==> config.mk <==
export PLATFORM = asap7
export DESIGN_NAME = addr_reg_bank
export DESIGN_NICKNAME = d
export VERILOG_FILES = /design/src/rtl/addr_reg_pkg.sv /design/src/rtl/addr_reg_cell.sv /design/src/rtl/addr_reg_bank.sv
export SDC_FILE = /design/constraint.sdc
export NUM_CORES = 1
export LEC_CHECK = 0
export BUFFER_PORTS_ARGS = -buffer_cell BUFx2_ASAP7_75t_R
export CORE_AREA = 1 1 18.5 18.7
export CORNER = TC
export DETAILED_ROUTE_END_ITERATION = 8
export DIE_AREA = 0 0 19.5 19.7
export GPL_ROUTABILITY_DRIVEN = 0
export PLACE_DENSITY = 0.69
export SLEW_MARGIN = 30
export SYNTH_ARGS = -nofsm -noshare
export SYNTH_HDL_FRONTEND = slang
export SYNTH_HIERARCHICAL = 1
export SYNTH_MINIMUM_KEEP_SIZE = 0
export SYNTH_SLANG_ARGS = --single-unit
==> constraint.sdc <==
# times in ps, capacitances in fF
create_clock -name Clock -period 805 [get_ports Clock]
set_input_delay 241.5 -clock Clock [delete_from_list [all_inputs] [get_ports Clock]]
set_output_delay 241.5 -clock Clock [all_outputs]
set_load 2 [all_outputs]
==> src/rtl/addr_reg_pkg.sv <==
// rtl/addr_reg_pkg.sv - FunSel encodings and register index constants for addr_reg_bank
package addr_reg_pkg;

   typedef enum logic [1:0] {
      FUN_DEC  = 2'b00,
      FUN_INC  = 2'b01,
      FUN_LOAD = 2'b10,
      FUN_CLR  = 2'b11
   } fun_sel_e;

   localparam int IDX_PC  = 0;
   localparam int IDX_SP  = 1;
   localparam int IDX_AR0 = 2;

endpackage

==> src/rtl/addr_reg_cell.sv <==
// rtl/addr_reg_cell.sv - one address register with enable, function select and hold override
module addr_reg_cell
   import addr_reg_pkg::*;
#(
   parameter int               WIDTH     = 16,
   parameter logic [WIDTH-1:0] RESET_VAL = '0
) (
   input  logic             clk,
   input  logic             reset,
   input  logic             en,
   input  fun_sel_e         fun,
   input  logic             hold,
   input  logic [WIDTH-1:0] d,
   output logic [WIDTH-1:0] q
);

   // apply the selected operation when enabled; hold freezes the value even if enabled
   always_ff @(posedge clk) begin
      if (reset) begin
         q <= RESET_VAL;
      end else if (en && !hold) begin
         case (fun)
            FUN_DEC:  q <= q - 1'b1;
            FUN_INC:  q <= q + 1'b1;
            FUN_LOAD: q <= d;
            FUN_CLR:  q <= '0;
            default:  q <= q;
         endcase
      end
   end

endmodule

==> src/rtl/addr_reg_bank.sv <==
// rtl/addr_reg_bank.sv - PC/SP/AR register bank with PC shadow, dual read ports, optional SP bounds check (ADDR_REG_BANK_STACK_CHECK_EN)
module addr_reg_bank
   import addr_reg_pkg::*;
#(
   parameter int               WIDTH      = 16,
   parameter int               NREG       = 4,
   parameter int               SELW       = $clog2(NREG),
   parameter logic [WIDTH-1:0] RESET_PC   = '0,
   parameter logic [WIDTH-1:0] STACK_TOP  = 16'hFFFF,
   parameter logic [WIDTH-1:0] STACK_BASE = 16'hFF00
) (
   input  logic             Clock,
   input  logic             Reset,
   input  logic [WIDTH-1:0] I,
   input  logic [NREG-1:0]  RegSel,
   input  logic [1:0]       FunSel,
   input  logic [SELW-1:0]  OutCSel,
   input  logic [SELW-1:0]  OutDSel,
   input  logic             Snapshot,
   input  logic             Restore,
   input  logic             ClrFlags,
   output logic [WIDTH-1:0] OutC,
   output logic [WIDTH-1:0] OutD,
   output logic             SpOvf,
   output logic             SpUnf
);

   logic [WIDTH-1:0] regs [NREG];
   logic [WIDTH-1:0] shadow;
   logic             sp_hold;

   for (genvar k = 0; k < NREG; k++) begin : g_reg
      localparam logic [WIDTH-1:0] RV = (k == IDX_PC) ? RESET_PC :
                                        (k == IDX_SP) ? STACK_TOP : '0;
      logic             en;
      fun_sel_e         fun;
      logic [WIDTH-1:0] d;
      logic             hold;

      if (k == IDX_PC) begin : g_pc
         // Restore forces a load from the shadow, overriding whatever RegSel[0] asked for
         assign en   = RegSel[k] | Restore;
         assign fun  = Restore ? FUN_LOAD : fun_sel_e'(FunSel);
         assign d    = Restore ? shadow : I;
         assign hold = 1'b0;
      end else begin : g_other
         assign en   = RegSel[k];
         assign fun  = fun_sel_e'(FunSel);
         assign d    = I;
         assign hold = (k == IDX_SP) ? sp_hold : 1'b0;
      end

      addr_reg_cell #(
         .WIDTH     (WIDTH),
         .RESET_VAL (RV)
      ) u_cell (
         .clk   (Clock),
         .reset (Reset),
         .en    (en),
         .fun   (fun),
         .hold  (hold),
         .d     (d),
         .q     (regs[k])
      );
   end

   // shadow samples the pre-edge PC, so Snapshot with Restore swaps PC and shadow
   always_ff @(posedge Clock) begin
      if (Reset) begin
         shadow <= RESET_PC;
      end else if (Snapshot) begin
         shadow <= regs[IDX_PC];
      end
   end

`ifdef ADDR_REG_BANK_STACK_CHECK_EN
   logic dec_fault;
   logic inc_fault;

   // stack grows down: decrementing past the base overflows, incrementing past the top underflows
   assign dec_fault = RegSel[IDX_SP] && (FunSel == FUN_DEC) && (regs[IDX_SP] == STACK_BASE);
   assign inc_fault = RegSel[IDX_SP] && (FunSel == FUN_INC) && (regs[IDX_SP] == STACK_TOP);
   assign sp_hold   = dec_fault | inc_fault;

   // sticky flags; a new fault beats a simultaneous clear
   always_ff @(posedge Clock) begin
      if (Reset) begin
         SpOvf <= 1'b0;
         SpUnf <= 1'b0;
      end else begin
         if (dec_fault)     SpOvf <= 1'b1;
         else if (ClrFlags) SpOvf <= 1'b0;
         if (inc_fault)     SpUnf <= 1'b1;
         else if (ClrFlags) SpUnf <= 1'b0;
      end
   end
`else
   localparam logic [WIDTH-1:0] unused_stack_base = STACK_BASE;
   logic unused_clr_flags;

   assign unused_clr_flags = ClrFlags;
   assign sp_hold          = 1'b0;
   assign SpOvf            = 1'b0;
   assign SpUnf            = 1'b0;
`endif

   // read ports: out-of-range selects read the last register
   always_comb begin
      OutC = regs[NREG-1];
      OutD = regs[NREG-1];
      for (int k = 0; k < NREG; k++) begin
         if (int'(OutCSel) == k) OutC = regs[k];
         if (int'(OutDSel) == k) OutD = regs[k];
      end
   end

endmodule

==> impl_metrics.yaml, run 1 <==
status:
  status: "finished, final reports clean"
timing:
  slew_viol_final: 0
  setup_ws_ps: 113
  skew_ps: 6.08
  finalHoldViolations: 0
  relSlewSlack: 0.392
  fmax_ghz: 1.45
  hold_ws_ps: 75.1
  finalSetupViolations: 0
  min_period_over_period: 0.859
  rsz0062_at_grt: "no"
  min_period_ps: 692
  tns_ps: 0
  worst_slew_pin_slew_ps: 195
critical_path:
  r2r-end: "g_reg[1].u_cell/q[13]"
  crit_path_end: "OutD[2]"
  rrSetupSlack_ps: 478
  crit_path_start_kind: "input pin"
  critPathCaptureType: "output pin"
  rr_worst_depth: 6
  worstPathCellList: "BUFx2 > BUFx3 > NAND2x1 > OA211x2 > NOR2x2 > BUFx2"
  cp_data_required_time_ps: 564
  timing.rr.start: "g_reg[1].u_cell/q[1]"
  crit_path_start: "OutDSel[0]"
  cp_slowest_stage_delay_ps: 60
  worstSetupPathType: "input pin to output pin"
  worstPathMaxFanout: 29
  crit_path_frequent_cell: "BUFx2"
  cpMaxStageDelayCell: "BUFx2"
  worstPathArrival_ps: 450
final_layout:
  antennaDiodeCount: 0
  drive_gt1_frac: 0.382
  area_growth_pct: -0.646
  fillCellCount: 1662
  final_area_sq_um: 150
  fin_nets: 1321
routing:
  via_per_inst: 8.76
  m2Wirelength_mm: 1.43
  final_antenna_net_count: 0
  dr_wl_m4_um: 383
  drtIter0Drc: 394
  drc: 0
  dr.pass1.iters: 4
  finalWirelength_mm: 3.87
  wl_per_cell_um: 2.71
  routed-wl-m3_mm: 1.98
  vias: 12500
clock_tree:
  post_cts_resized: 0
  cts_hold_buffers: 0
  clockBufferDepth: 2
  cts_tree: "built"
  clk_latency_ps: 69
  cts.sinks: 80
  cts-root-buf: "BUFx4"
  numCtsBuffers: 9
  clkSlewWorstSetupHoldPaths_ps: 32
  cts_max_level: 3
  post-cts-setup-buffers: 0
synthesis:
  yosysWarnings: 36
  ys.flop_type: "DFFHQNx1"
  avgSynthCellArea_sq_um: 0.114
  synth_seq_cells: 80
  yosysUniqueCellTypes: 47
  synth_cells: 1324
  yosysSeqAreaShare: 0.154
  ys_async_sr_fraction: 0
  netlist_area_sq_um: 151
floorplan:
  pin_count: 65
  fp.dieW_um: 19.5
  start_util: 0.493
  rows: 65
  die_y_um: 19.7
  die-area_sq_um: 384
  core_sq_um: 306
power:
  powerDensity_mw_per_mm2: 3030
  total_power_mw: 0.455
  irDropWorstVdd_mv: 0.956
  power_leakage_nw: 118
job:
  maxCapViolCount: 0
place:
  dpl_cell_area_sq_um: 148
  port_buffers: 61
  dp_slack_ps: 108
  dp_hpwl_mm: 2.76
grt:
  grt_max_degree: 55
  grt-ovfl-total: 0
  grt_usage: 0.117
  first_global_vias: 10800
  grt_pass1_wl_mm: 5.77
worst_hold_path:
  hold_path_class: "flop to flop"
==> through the flow <==
| step | instances | util |
|---|---|---|
| 5_1_grt | 1425 | 0.490 |
| 3_5_place_dp | 1409 | 0.482 |
| 4_1_cts | 1425 | 0.490 |
| 6_report | 1425 | 0.490 |
| 2_1_floorplan | 1329 | - |
| 3_3_place_gp | 1409 | 0.482 |
==> cell families (layout without fill, tap and decap cells) <==
| family | Yosys count | in the layout | share of synthesized area |
|---|---|---|---|
| xor gates and xnor gates | 67 | 67 | 0.0713 |
| AOI/OAI and AO/OA | 439 | 439 | 0.344 |
| other | 1 | 6 | 0.000290 |
| buffers and inverters | 269 | 235 | 0.130 |
| and+or+nand+nor | 468 | 468 | 0.300 |
| DFF | 80 | 80 | 0.154 |
==> cells in the mapped netlist, types with 4 or more instances <==
cell type	count	area share
AO221x1	36	0.035
AOI221x1	7	0.0095
NOR2x1	28	0.016
NAND2x1	113	0.065
BUFx8	12	0.014
OA21x2	67	0.045
OAI22x1	4	0.0039
INVx1	138	0.040
AOI211x1	12	0.014
BUFx12f	8	0.014
OAI21x1	22	0.017
INVx2	4	0.0015
BUFx2	68	0.033
AO32x1	20	0.015
AOI21x1	13	0.010
AND2x2	59	0.034
AND3x1	50	0.029
NOR3x1	4	0.0042
OR3x1	48	0.028
OA31x2	13	0.019
OR4x1	41	0.028
OR5x1	5	0.0039
AND4x1	43	0.029
NAND3x1	7	0.0074
XOR2x2	8	0.0085
OR2x2	23	0.013
NOR2x2	31	0.030
BUFx5	6	0.0046
AO21x1	105	0.061
BUFx6f	9	0.0087
AND5x1	10	0.0077
AO22x1	6	0.0052
DFFHQNx1	80	0.15
OA211x2	118	0.091
OA22x2	10	0.0097
BUFx3	17	0.0098
XNOR2x2	57	0.061
==> layer usage <==
layer | track usage | share of wire
M2 | 0.271 | 0.37
M3 | 0.250 | 0.51
M4 | 0.0258 | 0.099
M5 | 0.0175 | 0.017
M6 | 0 | 0.00052
M7 | 0 | 0
==> worst max-delay path: cells and delay by family <==
kind	cells	cell delay, ps
AOI/OAI and AO/OA	1	40
and+or+nand+nor	2	23
buffers and inverters	3	135
==> how the worst min path moves through the flow <==
stage                                startpoint                    end  cells past startpoint
after global placement                shadow[5]              shadow[5]                      2
after floorplan           g_reg[0].u_cell/q[13]  g_reg[0].u_cell/q[13]                      1
after global routing                  shadow[0]              shadow[0]                      2
after CTS                             shadow[0]              shadow[0]                      2
after detailed placement              shadow[0]              shadow[0]                      2
final                                shadow[12]             shadow[12]                      2
==> area by class of cell <==
cell class              instances  area (sq um)  share of cell area
multi-input cells             974           108               0.720
flip-flops and latches         80          23.3               0.155
inverters                     146          6.65              0.0443
repair buffers                 73          5.55              0.0370
well taps                     130          3.79              0.0253
clock buffers                  11          1.47             0.00981
clock inverters                 5         0.948             0.00631
tie cells                       6         0.262             0.00175
==> registers in the layout (all words and copies together) (netlist names) <==
name	count
shadow	16
g.u_cell/q	64
==> cell usage in the layout, fill, tap and decap left out, types with 5 or more instances in the layout <==
| cell | n |
|---|---|
| AND4x1 | 43 |
| OA22x2 | 10 |
| AO21x1 | 105 |
| AO221x1 | 36 |
| OR3x1 | 48 |
| AOI21x1 | 13 |
| AO22x1 | 6 |
| INVx5 | 5 |
| OA31x2 | 13 |
| AND5x1 | 10 |
| BUFx3 | 11 |
| OR4x1 | 41 |
| NOR2x1 | 28 |
| OA211x2 | 118 |
| OR5x1 | 5 |
| DFFHQNx1 | 80 |
| INVx1 | 138 |
| NOR2x2 | 31 |
| AND2x2 | 59 |
| AOI211x1 | 12 |
| NAND2x1 | 113 |
| NAND3x1 | 7 |
| AND3x1 | 50 |
| BUFx4 | 9 |
| AOI221x1 | 7 |
| XNOR2x2 | 57 |
| AO32x1 | 20 |
| OA21x2 | 67 |
| OAI21x1 | 22 |
| BUFx2 | 61 |
| XOR2x2 | 8 |
| TIELOx1 | 6 |
| OR2x2 | 23 |
==> power by group <==
part	internal (mW)	switching, mW	leakage [nW]	total, mW
Sequential	0.129	0.0161	17.9	0.145
Clock	0.0390	0.0523	2.58	0.0912
Combinational	0.106	0.113	97.0	0.219
Total	0.274	0.182	118	0.455
(Power assumes the default switching activity.)
==> run 2: changes to the inputs <==
Settings changed: BUFFER_PORTS_ARGS -buffer_cell BUFx2_ASAP7_75t_R to -buffer_cell BUFx4_ASAP7_75t_R, SKIP_CTS_REPAIR_TIMING from default to 1.
==> run 2 against run 1 <==
  * Hold slack lost 0.11 ps
  * Sequential cell count did not move
  * Combinational power up 2%
  * Non-clock buffer count decreased by 4
  * Cell count fell by 0.28%
  * Die area unchanged
  * Setup slack better by 15 ps
  * Core utilization increased by 0.57 points
  * Critical endpoint is now OutC[3]
==> impl_metrics.yaml, run 2 (same netlist as run 1, synthesis figures left out) <==
critical_path:
  crit_path_start: "OutCSel[0]"
  worstSetupPathType: "input pin to output pin"
  critPathCaptureType: "output pin"
  cp_slowest_stage_delay_ps: 61
  cpMaxStageDelayCell: "BUFx4"
  worstPathArrival_ps: 435
  timing.rr.start: "g_reg[1].u_cell/q[1]"
  crit_path_frequent_cell: "BUFx4"
  worstPathMaxFanout: 64
  cp_data_required_time_ps: 564
  crit_path_start_kind: "input pin"
  rr_worst_depth: 6
  worstPathCellList: "BUFx4 > NAND2x1 > OA211x2 > NOR2x2 > BUFx4"
worst_hold_path:
  hold_path_class: "flop to flop"
  holdPathStages: 2
  min_from: "shadow[10]"
floorplan:
  die-area_sq_um: 384
  pin_count: 65
  fp.dieW_um: 19.5
  die_y_um: 19.7
  start_util: 0.493
  rows: 65
  core_sq_um: 306
grt:
  grt_pass1_wl_mm: 5.91
  first_global_vias: 10900
  grt_max_degree: 65
  grt_usage: 0.120
  grt-ovfl-total: 0
clock_tree:
  cts_tree: "built"
  cts-root-buf: "BUFx4"
  clockBufferDepth: 2
  clk_latency_ps: 72
  clkSlewWorstSetupHoldPaths_ps: 32
  numCtsBuffers: 9
  cts.sinks: 80
  cts_max_level: 3
power:
  clkPwrFrac: 0.219
  combPwrFrac: 0.474
  irDropWorstVdd_mv: 0.970
  swShare: 0.390
  total_power_mw: 0.473
  p_int_mw: 0.288
  p_switching_mw: 0.184
  powerDensity_mw_per_mm2: 3110
  power_leakage_nw: 121
  seqPwrFrac: 0.307
timing:
  min_period_ps: 677
  finalSetupViolations: 0
  relSlewSlack: 0.453
  tns_ps: 0
  setup_ws_ps: 128
  min_period_over_period: 0.841
  rsz0062_at_grt: "no"
  skew_ps: 7.37
  fmax_ghz: 1.48
  finalHoldViolations: 0
  hold_ws_ps: 75.0
  worst_slew_pin_slew_ps: 175
  slew_viol_final: 0
final_layout:
  drive_gt1_frac: 0.380
  register_area_sq_um: 23.3
  layout_commonest_cell: "INVx1"
  fillCellCount: 1613
  largest_register_ff_count: 64
  multi_input_area_sq_um: 108
  mostFrequentLayoutCells: "INVx1, OA211x2, NAND2x1, AO21x1, DFFHQNx1"
  area_growth_pct: 0.512
  fin_nets: 1317
  antennaDiodeCount: 0
  final_core_util: 0.496
  fin_cells: 1421
  top_register: "g.u_cell/q"
  reg_top3: "g.u_cell/q x64, shadow x16"
  final_area_sq_um: 152
place:
  dp_hpwl_mm: 2.74
  dp_slack_ps: 135
  placedCellCount: 1405
  port_buffers: 61
  dpl_cell_area_sq_um: 149
routing:
  vias: 12800
  finalWirelength_mm: 3.92
  dr.pass1.iters: 4
  drc: 0
  wl_per_cell_um: 2.76
  via_per_inst: 9.03
  final_antenna_net_count: 0
  drtIter0Drc: 451
job:
  maxCapViolCount: 0
status:
  status: "finished, final reports clean"
[run 2: power groups by stage]
stage / Combinational, mW / Sequential, mW / Clock [mW]
2_1_floorplan: 0.208 / 0.139 / 0
3_3_place_gp: 0.220 / 0.149 / 0
3_5_place_dp: 0.221 / 0.149 / 0
4_1_cts: 0.222 / 0.145 / 0.105
5_1_grt: 0.232 / 0.146 / 0.108
6_report: 0.224 / 0.145 / 0.104
[run 2: area by class of cell]
type	count	share of cell area
well taps	130	0.0250
clock inverters	5	0.00663
tie cells	6	0.00173
repair buffers	69	0.0456
multi-input cells	974	0.712
inverters	146	0.0438
clock buffers	11	0.0118
flip-flops and latches	80	0.154
[run 2: final timing paths]
| path | to | slack (ps) |
|---|---|---|
| hold reg to reg | shadow[10] | 75 |
| hold / removal | shadow[10] | 75 |
| setup / recovery | OutC[3] | 128 |
| setup reg to reg | g_reg[1].u_cell/q[13] | 465 |
[run 2: per-layer routing]
layer	global-route usage	part of all wire	vias up	routed length (um)
M6	0	0	0	0
M5	0.0222	0.023	0	89
M2	0.280	0.35	7064	1390
M4	0.0273	0.12	80	474
M7	0	0	-	0
M3	0.251	0.50	999	1970
M1	-	-	4687	-
[run 2: worst max-delay path: cells and delay by family]
family	cells	cell delay [ps]
compound gates	1	39
buf+inv	2	89
simple gates	2	47
